**src/rtl/morse_pkg.sv**
```systemverilog
// Shared encodings and timing constants for the Morse letter sequencer.
// MORSE_WORD_GAP_EN adds the word-gap state and its timing constant.
package morse_pkg;

  localparam int SYM_MAX = 5;
  localparam int LEN_W   = 3;
  localparam int BITS_W  = 5;

  // Silicon defaults: 0.5 s letter gap and 1 s word gap at 50 MHz.
  localparam int          DEF_T_BIT  = 26;
  localparam int unsigned DEF_T_GAP  = 32'h017D_7840;
  localparam int unsigned DEF_T_WORD = 32'h02FA_F080;

  // Scaled-down values that keep simulations short.
  localparam int          SIM_T_BIT  = 4;
  localparam int unsigned SIM_T_GAP  = 4;
  localparam int unsigned SIM_T_WORD = 10;

`ifdef MORSE_WORD_GAP_EN
  typedef enum logic [2:0] {
    S_IDLE  = 3'd0,
    S_PRESS = 3'd1,
    S_GAP   = 3'd2,
    S_EMIT  = 3'd3,
    S_WGAP  = 3'd4
  } morse_state_e;
`else
  typedef enum logic [2:0] {
    S_IDLE  = 3'd0,
    S_PRESS = 3'd1,
    S_GAP   = 3'd2,
    S_EMIT  = 3'd3
  } morse_state_e;
`endif

endpackage

```
**src/rtl/morse_gap_timer.sv**
```systemverilog
// Saturating idle-time counter with letter-gap (and, under MORSE_WORD_GAP_EN,
// word-gap) terminal flags.
module morse_gap_timer
  import morse_pkg::*;
#(
  parameter int          T_BIT  = DEF_T_BIT,
  parameter int unsigned T_GAP  = DEF_T_GAP
`ifdef MORSE_WORD_GAP_EN
  ,
  parameter int unsigned T_WORD = DEF_T_WORD
`endif
) (
  input  logic clk,
  input  logic n_rst,
  input  logic clr,
  input  logic en,
  output logic gap_hit
`ifdef MORSE_WORD_GAP_EN
  ,
  output logic word_hit
`endif
);

  localparam logic [T_BIT-1:0] GAP_LAST  = T_BIT'(T_GAP - 1);
`ifdef MORSE_WORD_GAP_EN
  localparam logic [T_BIT-1:0] WORD_LAST = T_BIT'(T_WORD - 1);
  localparam logic [T_BIT-1:0] SAT_LAST  = WORD_LAST;
`else
  localparam logic [T_BIT-1:0] SAT_LAST  = GAP_LAST;
`endif

  logic [T_BIT-1:0] cnt_q;

  // Holds at the last terminal value so a long idle never wraps into a false gap.
  always_ff @(posedge clk or negedge n_rst) begin
    if (!n_rst) begin
      cnt_q <= '0;
    end else if (clr) begin
      cnt_q <= '0;
    end else if (en && (cnt_q != SAT_LAST)) begin
      cnt_q <= cnt_q + 1'b1;
    end
  end

  assign gap_hit  = (cnt_q == GAP_LAST);
`ifdef MORSE_WORD_GAP_EN
  assign word_hit = (cnt_q == WORD_LAST);
`endif

endmodule

```
**src/rtl/morse_symbol_ctrl.sv**
```systemverilog
// Collects dot/dash elements into letters and hands them downstream with valid/ready.
// MORSE_WORD_GAP_EN adds a word-space symbol (sym_len=0) after a long idle.
module morse_symbol_ctrl
  import morse_pkg::*;
#(
  parameter int          T_BIT  = DEF_T_BIT,
  parameter int unsigned T_GAP  = DEF_T_GAP
`ifdef MORSE_WORD_GAP_EN
  ,
  parameter int unsigned T_WORD = DEF_T_WORD
`endif
) (
  input  logic              clk,
  input  logic              n_rst,
  input  logic              bt_start,
  input  logic              bt_done,
  input  logic              length,
  input  logic              sym_ready,
  output logic              sym_valid,
  output logic [LEN_W-1:0]  sym_len,
  output logic [BITS_W-1:0] sym_bits,
  output logic              err
);

  // Handshake: a symbol transfers on a cycle where sym_valid & sym_ready are
  // both high; sym_valid, sym_len and sym_bits hold steady until that cycle.

  morse_state_e      state_q, state_d;
  logic [BITS_W-1:0] buf_q, buf_d;
  logic [LEN_W-1:0]  cnt_q, cnt_d;
  logic              valid_q, valid_d;
  logic              err_q, err_d;
  logic              tmr_clr, tmr_en, gap_hit;
  logic              start_ok;
`ifdef MORSE_WORD_GAP_EN
  logic              word_hit;
`endif

  // A release in the same cycle as a press wins; the press is ignored.
  assign start_ok = bt_start && !bt_done;

  morse_gap_timer #(
    .T_BIT (T_BIT),
    .T_GAP (T_GAP)
`ifdef MORSE_WORD_GAP_EN
    ,
    .T_WORD(T_WORD)
`endif
  ) u_gap_timer (
    .clk     (clk),
    .n_rst   (n_rst),
    .clr     (tmr_clr),
    .en      (tmr_en),
    .gap_hit (gap_hit)
`ifdef MORSE_WORD_GAP_EN
    ,
    .word_hit(word_hit)
`endif
  );

  always_comb begin
    state_d = state_q;
    buf_d   = buf_q;
    cnt_d   = cnt_q;
    valid_d = valid_q;
    err_d   = 1'b0;
    tmr_clr = 1'b0;
    tmr_en  = 1'b0;
    case (state_q)
      S_IDLE: begin
        if (start_ok) begin
          state_d = S_PRESS;
          tmr_clr = 1'b1;
        end
      end
      S_PRESS: begin
        if (bt_done) begin
          tmr_clr = 1'b1;
          state_d = S_GAP;
          if (cnt_q == LEN_W'(SYM_MAX)) begin
            err_d = 1'b1;
          end else begin
            buf_d = buf_q | (BITS_W'(length) << cnt_q);
            cnt_d = cnt_q + 1'b1;
          end
        end
      end
      S_GAP: begin
        tmr_en = 1'b1;
        if (start_ok) begin
          state_d = S_PRESS;
          tmr_clr = 1'b1;
        end else if (gap_hit) begin
          state_d = S_EMIT;
          valid_d = 1'b1;
        end
      end
      S_EMIT: begin
`ifdef MORSE_WORD_GAP_EN
        // Keep timing from the letter's release so the word gap is measured end to end.
        tmr_en = 1'b1;
`endif
        if (bt_done) err_d = 1'b1;
        if (valid_q && sym_ready) begin
          valid_d = 1'b0;
          buf_d   = '0;
          cnt_d   = '0;
`ifdef MORSE_WORD_GAP_EN
          state_d = (cnt_q != '0) ? S_WGAP : S_IDLE;
`else
          state_d = S_IDLE;
`endif
        end
      end
`ifdef MORSE_WORD_GAP_EN
      S_WGAP: begin
        tmr_en = 1'b1;
        if (start_ok) begin
          state_d = S_PRESS;
          tmr_clr = 1'b1;
        end else if (word_hit) begin
          state_d = S_EMIT;
          valid_d = 1'b1;
        end
      end
`endif
      default: begin
        state_d = S_IDLE;
        valid_d = 1'b0;
      end
    endcase
  end

  always_ff @(posedge clk or negedge n_rst) begin
    if (!n_rst) begin
      state_q <= S_IDLE;
      buf_q   <= '0;
      cnt_q   <= '0;
      valid_q <= 1'b0;
      err_q   <= 1'b0;
    end else begin
      state_q <= state_d;
      buf_q   <= buf_d;
      cnt_q   <= cnt_d;
      valid_q <= valid_d;
      err_q   <= err_d;
    end
  end

  // The element buffer doubles as the output register; it is frozen while in EMIT.
  assign sym_valid = valid_q;
  assign sym_len   = cnt_q;
  assign sym_bits  = buf_q;
  assign err       = err_q;

endmodule

```
**config.mk**
```make
export PLATFORM = ihp-sg13g2
export DESIGN_NAME = morse_symbol_ctrl
export DESIGN_NICKNAME = d
export VERILOG_FILES = /design/src/rtl/morse_pkg.sv /design/src/rtl/morse_gap_timer.sv /design/src/rtl/morse_symbol_ctrl.sv
export SDC_FILE = /design/constraint.sdc
export NUM_CORES = 1
export LEC_CHECK = 0
export BUFFER_PORTS_ARGS = -buffer_cell sg13g2_buf_4
export CAP_MARGIN = 20
export CORE_MARGIN = 25
export CORE_UTILIZATION = 59
export DETAILED_ROUTE_END_ITERATION = 16
export PLACE_DENSITY = 0.81
export SLEW_MARGIN = 40
export SYNTH_ARGS = -nofsm -noshare
export SYNTH_HDL_FRONTEND = slang
export SYNTH_SLANG_ARGS = --single-unit
export TNS_END_PERCENT = 50
```
**constraint.sdc**
```tcl
create_clock -name clk -period 1.5 [get_ports clk]
set_input_delay 0.15 -clock clk [delete_from_list [all_inputs] [get_ports clk]]
set_output_delay 0.15 -clock clk [all_outputs]
set_load 0.005 [all_outputs]
```
==> impl_metrics.py, run 1 <==
metrics = {
    "run_status": {
        "status": "finished, final reports clean",
    },
    "pwr": {
        "ir_drop_uv": 4752,
        "p_per_area_nw_per_um2": 657.8,
        "power_leakage_nw": 139.7,
    },
    "global_routing": {
        "overflow": 0,
        "grt_pass1_vias": 1610,
        "grt.total_usage": 0.05119,
        "antenna_found_initial": 0,
        "grt_pass1_wl_um": 9482,
        "grt_max_degree": 9,
    },
    "placement": {
        "dpl-instance-area_um2": 3896,
        "place_congestion": 0.4781,
        "dp_hpwl_um": 4288,
        "io_buffers": 15,
    },
    "yosys": {
        "yosysTopAreaCellShare": 0.5034,
        "yosysWarnings": 1,
        "syn_area_um2": 3698,
        "synth_seq_cells": 38,
        "syn_inst": 217,
        "synth.most_common_cell": "dfrbpq_1",
        "synth_area_per_cell_um2": 17.04,
        "ys_seq_area_frac": 0.5034,
        "synthFlopType": "dfrbpq_1",
        "synth.top_cells.by_count": "38 x dfrbpq_1, 26 x nor2_1, 20 x a21oi_1",
        "syn_nets": 223,
        "synth_top_area_cell": "dfrbpq_1",
        "ys_types": 30,
        "yosys-top-cells-area": "dfrbpq_1 50%, nor2_1 5.1%, a21oi_1 4.9%, nand3_1 4.2%, xor2_1 3.5%",
    },
    "routing": {
        "wl_per_cell_um": 22.83,
        "drtIter0Drc": 113,
        "ant_nets": 0,
        "drt_first_pass_iters": 4,
        "vias": 1644,
        "wl_um": 5777,
        "via_per_inst": 6.498,
        "drcViolationCount": 0,
    },
    "worst_hold_path": {
        "min_path_type": "in2reg",
    },
    "timing": {
        "worstMarginPinSlew_ps": 373.7,
        "setup_viol": 0,
        "max_freq_mhz": 730.6,
        "finalClockSkew_ps": 4.798,
        "tns_ps": 0,
        "finalCritPeriodShare": 0.9125,
        "period_minus_slack_ps": 1369,
        "max_slew_margin": 0.8510,
        "fanout_violations": 0,
        "finalHoldViolations": 0,
        "drv_slew": 0,
        "rsz0062_at_grt": "false",
        "hold_ws_ps": 114.5,
    },
    "floorplan": {
        "rows": 20,
        "start_util": 0.6213,
        "fp.dieW_um": 129.2,
        "die_h_um": 129.2,
        "die_area_um2": 16680,
        "pin_count": 16,
        "core-area_um2": 5951,
        "nWellTaps": 0,
    },
    "clocking": {
        "clock_path_buffers": 2,
        "cts_buffers": 9,
        "htreeDepth": 3,
        "clkLatencyLatePin_ps": 220,
        "cts_tree": "done",
        "path_clk_slew_ps": 40,
        "postCtsHoldBufs": 0,
        "root_buffer": "buf_4",
        "clock_sinks": 38,
    },
    "worst_setup_path": {
        "crit_required_ps": 1600,
        "critical_path.startpoint_type": "register",
        "cpPeakStageDelay_ps": 300,
        "critPathSlowestCell": "nor4_2",
        "crit_chain": "nand4_1 -> buf_1 -> nor4_2 -> nand4_1 -> xor2_1 -> nor2_1",
        "endpoint_kind": "register",
        "arrival_ps": 1470,
        "critPathMostFrequentCell": "nand4_1",
        "crit_type": "reg2reg",
        "cp_max_fo": 7,
    },
    "cells_and_area": {
        "drive_above_1_share": 0.1304,
        "nets": 259,
        "final_cell_area_um2": 4048,
        "syn_to_final_growth_pct": 9.470,
        "num_antenna_cells": 0,
    },
    "job": {
        "drv_cap": 0,
    },
}
[critical path, delay by kind of cell, from the launching register on]
kind,cells,cell delay [ps]
simple gates,4,740
flops,1,260
xor+xnor,1,130
buf+inv,1,120
[final cells by class]
type	instances	area, um^2
clock buffers	9	130.6
fillers	286	1903
inverters	9	48.99
repair buffers	34	359.3
clock inverters	2	10.89
multi-input cells	161	1637
flip-flops and latches	38	1862
[metrics by stage]
step | setup slack (ps) | utilization | total power [mW] | cells
6_report | 131.3 | 0.6802 | 2.663 | 253
5_1_grt | 9.092 | 0.6802 | 2.801 | 253
4_1_cts | 67.76 | 0.6784 | 2.689 | 252
3_5_place_dp | 67.90 | 0.6546 | 2.240 | 241
3_3_place_gp | 126.7 | 0.6546 | 2.220 | 241
2_1_floorplan | 329.0 | - | 1.995 | 217
[worst paths after layout]
| check | startpoint | to | slack, ps | depth (start not counted) |
|---|---|---|---|---|
| worst max-delay path | u_gap_timer.cnt_q[0] | u_gap_timer.cnt_q[14] | 130 | 6 |
| worst min-delay path | length | sym_bits[4] | 110 | 3 |
| worst max register to register | u_gap_timer.cnt_q[0] | u_gap_timer.cnt_q[14] | 130 | 6 |
| worst min register to register | sym_bits[2] | sym_bits[2] | 290 | 2 |
| max in group asynchronous | n_rst | u_gap_timer.cnt_q[6] | 1060 | 2 |
| min in group asynchronous | n_rst | u_gap_timer.cnt_q[18] | 130 | 1 |
[timing repair]
item | in CTS | in global routing
setup buffers | 0 | 1
hold endpoints to repair | 0 | 0
resized for setup | 0 | 2
setup endpoints to repair | 0 | 5
[power by group]
| part | switching, mW | total [mW] | internal [mW] |
|---|---|---|---|
| Sequential | 0.117 | 1.73 | 1.61 |
| Combinational | 0.250 | 0.491 | 0.241 |
| Clock | 0.222 | 0.445 | 0.224 |
[flip-flops by register name (all words and copies together), names as in the netlist]
signal             flops
u_gap_timer.cnt_q     26
state_q                2
sym_bits               5
err                    1
sym_valid              1
sym_len                3
[layout by cell type (no fill, tap or decap), types with 3 or more instances in the layout]
cell,netlist,routed
buf_4,0,24
nand4_1,7,7
nor3_1,3,3
dfrbpq_1,38,38
nand3b_1,3,3
or3_1,9,9
inv_1,9,11
o21ai_1,12,12
xnor2_1,8,8
nor2_1,26,26
nor4_1,9,9
and3_1,4,4
nand2b_1,4,4
buf_1,5,17
a21oi_1,20,20
xor2_1,9,9
nand3_1,17,17
nand2_1,12,12
[per-layer routing]
layer | vias to the layer above | wire length (um) | track usage
Metal1 | 872 | - | -
Metal2 | 736 | 3058 | 0.1309
Metal3 | 34 | 2464 | 0.07876
Metal4 | 2 | 232 | 0.001426
Metal5 | - | 22 | 0
[cells by family after synthesis]
| kind of cell | after synthesis | synth area share |
|---|---|---|
| flip-flops | 38 | 0.5034 |
| XOR/XNOR | 17 | 0.06673 |
| AO/OA/AOI/OAI | 36 | 0.09323 |
| AND/OR/NAND/NOR | 108 | 0.2821 |
| buffers and inverters | 18 | 0.05447 |
No activity file was read; power rests on OpenSTA's default activity.
==> run 2, diff against run 1 <==
Settings changed: SETUP_SLACK_MARGIN set to 0.4, SLEW_MARGIN 40 to unset.
==> impl_metrics.py, run 2 (synthesized netlist as in run 1, its figures left out) <==
metrics = {
    "cells_and_area": {
        "num_antenna_cells": 0,
        "final_cell_mix": "45 x buf_1, 25 x buf_4, 24 x nor2_1",
        "top_register": "u_gap_timer.cnt_q",
        "final_cell_area_um2": 4525,
        "final_common_cell": "buf_1",
        "syn_to_final_growth_pct": 22.37,
        "largest_register_ff_count": 26,
        "drive_above_1_share": 0.2448,
        "num-fill-cells": 253,
        "nets": 292,
        "fin_util": 0.7604,
    },
    "job": {
        "drv_cap": 0,
    },
    "timing": {
        "finalClockSkew_ps": 6.852,
        "worstMarginPinSlew_ps": 228.9,
        "tns_ps": 0,
        "finalCritPeriodShare": 0.8044,
        "fin_ws_ps": 293.4,
        "max_freq_mhz": 828.7,
        "rsz0062_at_grt": "true",
        "drv_slew": 0,
        "period_minus_slack_ps": 1207,
        "setup_viol": 0,
        "max_slew_margin": 0.9087,
        "fanout_violations": 0,
        "finalHoldViolations": 0,
    },
    "floorplan": {
        "pin_count": 16,
        "fp.dieW_um": 129.2,
        "start_util": 0.6213,
        "die_area_um2": 16680,
        "nWellTaps": 0,
        "die_h_um": 129.2,
        "rows": 20,
        "core-area_um2": 5951,
    },
    "clocking": {
        "cts_tree": "done",
        "clock_sinks": 38,
        "cts_buffers": 9,
        "root_buffer": "buf_4",
        "htreeDepth": 3,
        "clock_path_buffers": 2,
        "clkLatencyLatePin_ps": 230,
        "path_clk_slew_ps": 40,
    },
    "worst_setup_path": {
        "crit_chain": "nand4_1 -> nor4_2 -> and4_2 -> buf_8 -> o21ai_1 -> a21oi_1",
        "endpoint_kind": "register",
        "cp_max_fo": 5,
        "path_buf_inv": 1,
        "crit_family": "simple AND/OR/NAND/NOR gates",
        "arrival_ps": 1300,
        "critical_path.startpoint_type": "register",
        "critPathSlowestCell": "and4_2",
        "cpPeakStageDelay_ps": 290,
        "crit_type": "reg2reg",
        "crit_required_ps": 1590,
    },
    "pwr": {
        "power_mw": 2.782,
        "power_leakage_nw": 118.5,
        "p_per_area_nw_per_um2": 614.8,
        "ir_drop_uv": 5937,
    },
    "global_routing": {
        "grt_pass1_wl_um": 10530,
        "grt_max_degree": 9,
        "antenna_found_initial": 0,
        "grt.total_usage": 0.05703,
        "grt_pass1_vias": 1823,
        "overflow": 0,
    },
    "routing": {
        "vias": 1848,
        "via_per_inst": 6.372,
        "drt_first_pass_iters": 4,
        "drcViolationCount": 0,
        "wl_per_cell_um": 23.67,
        "wl_um": 6865,
        "ant_nets": 0,
        "drtIter0Drc": 144,
    },
    "worst_hold_path": {
        "min_path_type": "in2reg",
    },
    "placement": {
        "io_buffers": 15,
        "place_congestion": 0.4722,
        "place_ws_ps": 172.7,
        "dpl-instance-area_um2": 3906,
        "dp_hpwl_um": 4441,
    },
    "run_status": {
        "status": "finished, final reports clean",
    },
}
-- run 2: changes by cell type in the layout (fill, tap and decap cells not counted), moves of 3 or more --
cell / delta
dfrbpq_1: -16
buf_2: +3
buf_1: +28
nor4_2: +6
nor4_1: -6
buf_8: +5
dfrbpq_2: +16
-- run 2: final timing paths --
path	end	depth (start not counted)	from	slack (ps)
min in group asynchronous	sym_bits[1]	1	n_rst	120
worst min-delay path	sym_bits[4]	3	length	110
worst min register to register	sym_bits[3]	2	sym_bits[3]	300
worst max-delay path	u_gap_timer.cnt_q[6]	6	u_gap_timer.cnt_q[12]	290
worst max register to register	u_gap_timer.cnt_q[6]	6	u_gap_timer.cnt_q[12]	290
max in group asynchronous	u_gap_timer.cnt_q[18]	3	n_rst	970
-- run 2: stage by stage --
stage	std cells	hold WS [ps]
finish	290	108.3
global route	290	90.24
CTS	276	97.69
detailed placement	242	281.7
global placement	242	275.8
floorplan	217	247.0
-- run 2: final cells by class --
type                    count  area, um^2  area share
multi-input cells         161        1722      0.3805
repair buffers             67       693.1      0.1532
clock inverters             2       10.89    0.002406
flip-flops and latches     38        1891      0.4178
inverters                   9       48.99     0.01083
clock buffers              13       159.7     0.03528
-- run 2: where the power goes --
part	total [mW]	internal [mW]	switching [mW]
logic	0.576	0.281	0.295
clock network	0.486	0.254	0.232
registers	1.72	1.62	0.102
-- run 2: repair_timing --
item,4_1_cts,5_1_grt
hold buffers,0,0
setup endpoints to repair,29,36
pin swaps,17,25
resized for setup,26,16
setup buffers,19,14
-- run 2: layer usage --
layer | vias to the layer above | track usage | wire (um) | share of wire
Metal5 | - | 0 | 0 | 0
Metal4 | 0 | 0.006560 | 462 | 0.067
Metal3 | 69 | 0.08007 | 2674 | 0.39
Metal2 | 841 | 0.1509 | 3728 | 0.54
Metal1 | 938 | - | - | -
-- run 2: worst reg2reg max path: stages (launching register included) --
cell and delay (ps):
dfrbpq_2 190, nand4_1 160, nor4_2 140, and4_2 290
buf_8 110, o21ai_1 80, a21oi_1 100
==> run 3, diff against run 2 <==
Clock period 1.5 ns to 1.2 ns, I/O delays scaled along.
==> impl_metrics.py, run 3 (synthesized netlist as in run 1, its figures left out) <==
metrics = {
    "run_status": {
        "status": "complete, but fails checks",
        "violations": "setup timing",
    },
    "placement": {
        "dp_hpwl_um": 4557,
        "place_congestion": 0.4689,
        "io_buffers": 15,
        "dpl-instance-area_um2": 4079,
    },
    "worst_setup_path": {
        "ff2ff_setup_slack_ps": -60,
        "cpPeakStageDelay_ps": 270,
        "crit_chain": "nand4_1 -> buf_2 -> nor4_2 -> and4_2 -> buf_1 -> buf_1 -> o21ai_1 -> a21oi_1",
        "worstRegToRegCells": 8,
        "critPathMostFrequentCell": "buf_1",
        "r2r_end": "u_gap_timer.cnt_q[6]",
        "cp_max_fo": 4,
        "critPathSlowestCell": "and4_2",
        "r2r_start": "u_gap_timer.cnt_q[0]",
        "critical_path.startpoint_type": "register",
        "crit_type": "reg2reg",
        "arrival_ps": 1350,
        "endpoint_kind": "register",
        "crit_required_ps": 1300,
    },
    "job": {
        "drv_cap": 0,
    },
    "global_routing": {
        "grt_max_degree": 9,
        "overflow": 0,
        "antenna_found_initial": 0,
        "grt.total_usage": 0.05777,
        "grt_pass1_wl_um": 10840,
        "grt_pass1_vias": 1781,
    },
    "pwr": {
        "pwr-share-clk": 0.176,
        "p_seq_frac": 0.617,
        "ir_drop_uv": 11150,
        "intPower_mw": 2.679,
        "power.switching_mw": 0.7914,
        "p_per_area_nw_per_um2": 769.5,
        "power_frac_comb": 0.207,
        "power_leakage_nw": 114.5,
        "switching_share": 0.2280,
        "power_mw": 3.471,
    },
    "routing": {
        "drt_first_pass_iters": 4,
        "vias": 1794,
        "drtIter0Drc": 170,
        "wl_um": 6527,
        "ant_nets": 0,
        "drcViolationCount": 0,
        "via_per_inst": 6.165,
        "wl_per_cell_um": 22.43,
    },
    "timing": {
        "worstMarginPinSlew_ps": 238.0,
        "period_minus_slack_ps": 1258,
        "finalClockSkew_ps": 3.071,
        "max_slew_margin": 0.9051,
        "hold_ws_ps": 77.53,
        "rsz0062_at_grt": "true",
        "setup_viol": 3,
        "tns_ps": -88.50,
        "finalHoldViolations": 0,
        "fin_ws_ps": -58.17,
        "max_freq_mhz": 794.8,
        "finalCritPeriodShare": 1.048,
        "drv_slew": 0,
        "fanout_violations": 0,
    },
    "cells_and_area": {
        "nets": 293,
        "largest_register_ff_count": 26,
        "final_cell_mix": "40 x buf_1, 29 x dfrbpq_1, 27 x buf_4",
        "drive_above_1_share": 0.2371,
        "final_cell_area_um2": 4511,
        "syn_to_final_growth_pct": 21.98,
        "final_common_cell": "buf_1",
        "top_register": "u_gap_timer.cnt_q",
        "num_antenna_cells": 0,
    },
    "floorplan": {
        "die_h_um": 129.2,
        "nWellTaps": 0,
        "start_util": 0.6213,
        "fp.dieW_um": 129.2,
        "rows": 20,
        "die_area_um2": 16680,
        "core-area_um2": 5951,
        "pin_count": 16,
    },
    "clocking": {
        "clock_sinks": 38,
        "htreeDepth": 3,
        "cts_buffers": 9,
        "clock_path_buffers": 2,
        "path_clk_slew_ps": 40,
        "clkLatencyLatePin_ps": 220,
        "cts_tree": "done",
        "root_buffer": "buf_4",
        "postCtsHoldBufs": 0,
    },
    "worst_hold_path": {
        "whs_path_depth": 3,
        "whs_endpoint": "sym_bits[4]",
        "hp-start": "length",
        "min_path_type": "in2reg",
    },
}
run 3: repair_timing:
action,CTS,global route
pin swaps,14,21
setup buffers,13,3
resized for setup,15,11
setup endpoints to repair,37,37
run 3: power groups by stage:
stage	registers [mW]	logic (mW)	clock network [mW]
5_1_grt	2.16	0.794	0.688
4_1_cts	2.14	0.708	0.628
3_3_place_gp	2.16	0.652	0
2_1_floorplan	2.15	0.358	0
6_report	2.14	0.718	0.612
3_5_place_dp	2.17	0.663	0
run 3: stage by stage:
| step | setup WS [ps] | std cells | util |
|---|---|---|---|
| after CTS | 24.87 | 288 | 0.7454 |
| after global routing | -122.4 | 291 | 0.7579 |
| after floorplan | 95.24 | 217 | - |
| after global placement | -12.89 | 260 | 0.6854 |
| after detailed placement | -62.39 | 260 | 0.6854 |
| final | -58.17 | 291 | 0.7579 |
run 3: how the worst max path moves through the flow:
stage                          start                    end  depth (start not counted)
2_1_floorplan  u_gap_timer.cnt_q[12]  u_gap_timer.cnt_q[25]                          5
3_3_place_gp    u_gap_timer.cnt_q[3]   u_gap_timer.cnt_q[7]                          6
3_5_place_dp    u_gap_timer.cnt_q[3]   u_gap_timer.cnt_q[8]                          6
4_1_cts         u_gap_timer.cnt_q[4]   u_gap_timer.cnt_q[4]                          6
5_1_grt         u_gap_timer.cnt_q[1]   u_gap_timer.cnt_q[6]                          8
6_report        u_gap_timer.cnt_q[0]   u_gap_timer.cnt_q[6]                          8
run 3: critical path: cells and delay by family (launching register included):
kind | cells | cell delay, ps
DFF | 1 | 200
buffers and inverters | 3 | 290
AOI/OAI and AO/OA | 2 | 150
and+or+nand+nor | 3 | 490
run 3: metal layers:
metal   GRT usage  routed length [um]  vias up
Metal1          -                   -      945
Metal2     0.1529                3726      804
Metal3    0.08620                2652       43
Metal4          0                 143        2
Metal5          0                   5        -
run 3: final cells by class:
| class | instances | area (um^2) |
|---|---|---|
| multi-input cells | 161 | 1720 |
| inverters | 9 | 48.99 |
| clock inverters | 2 | 10.89 |
| flip-flops and latches | 38 | 1878 |
| fillers | 273 | 1441 |
| repair buffers | 68 | 693.1 |
| clock buffers | 13 | 159.7 |
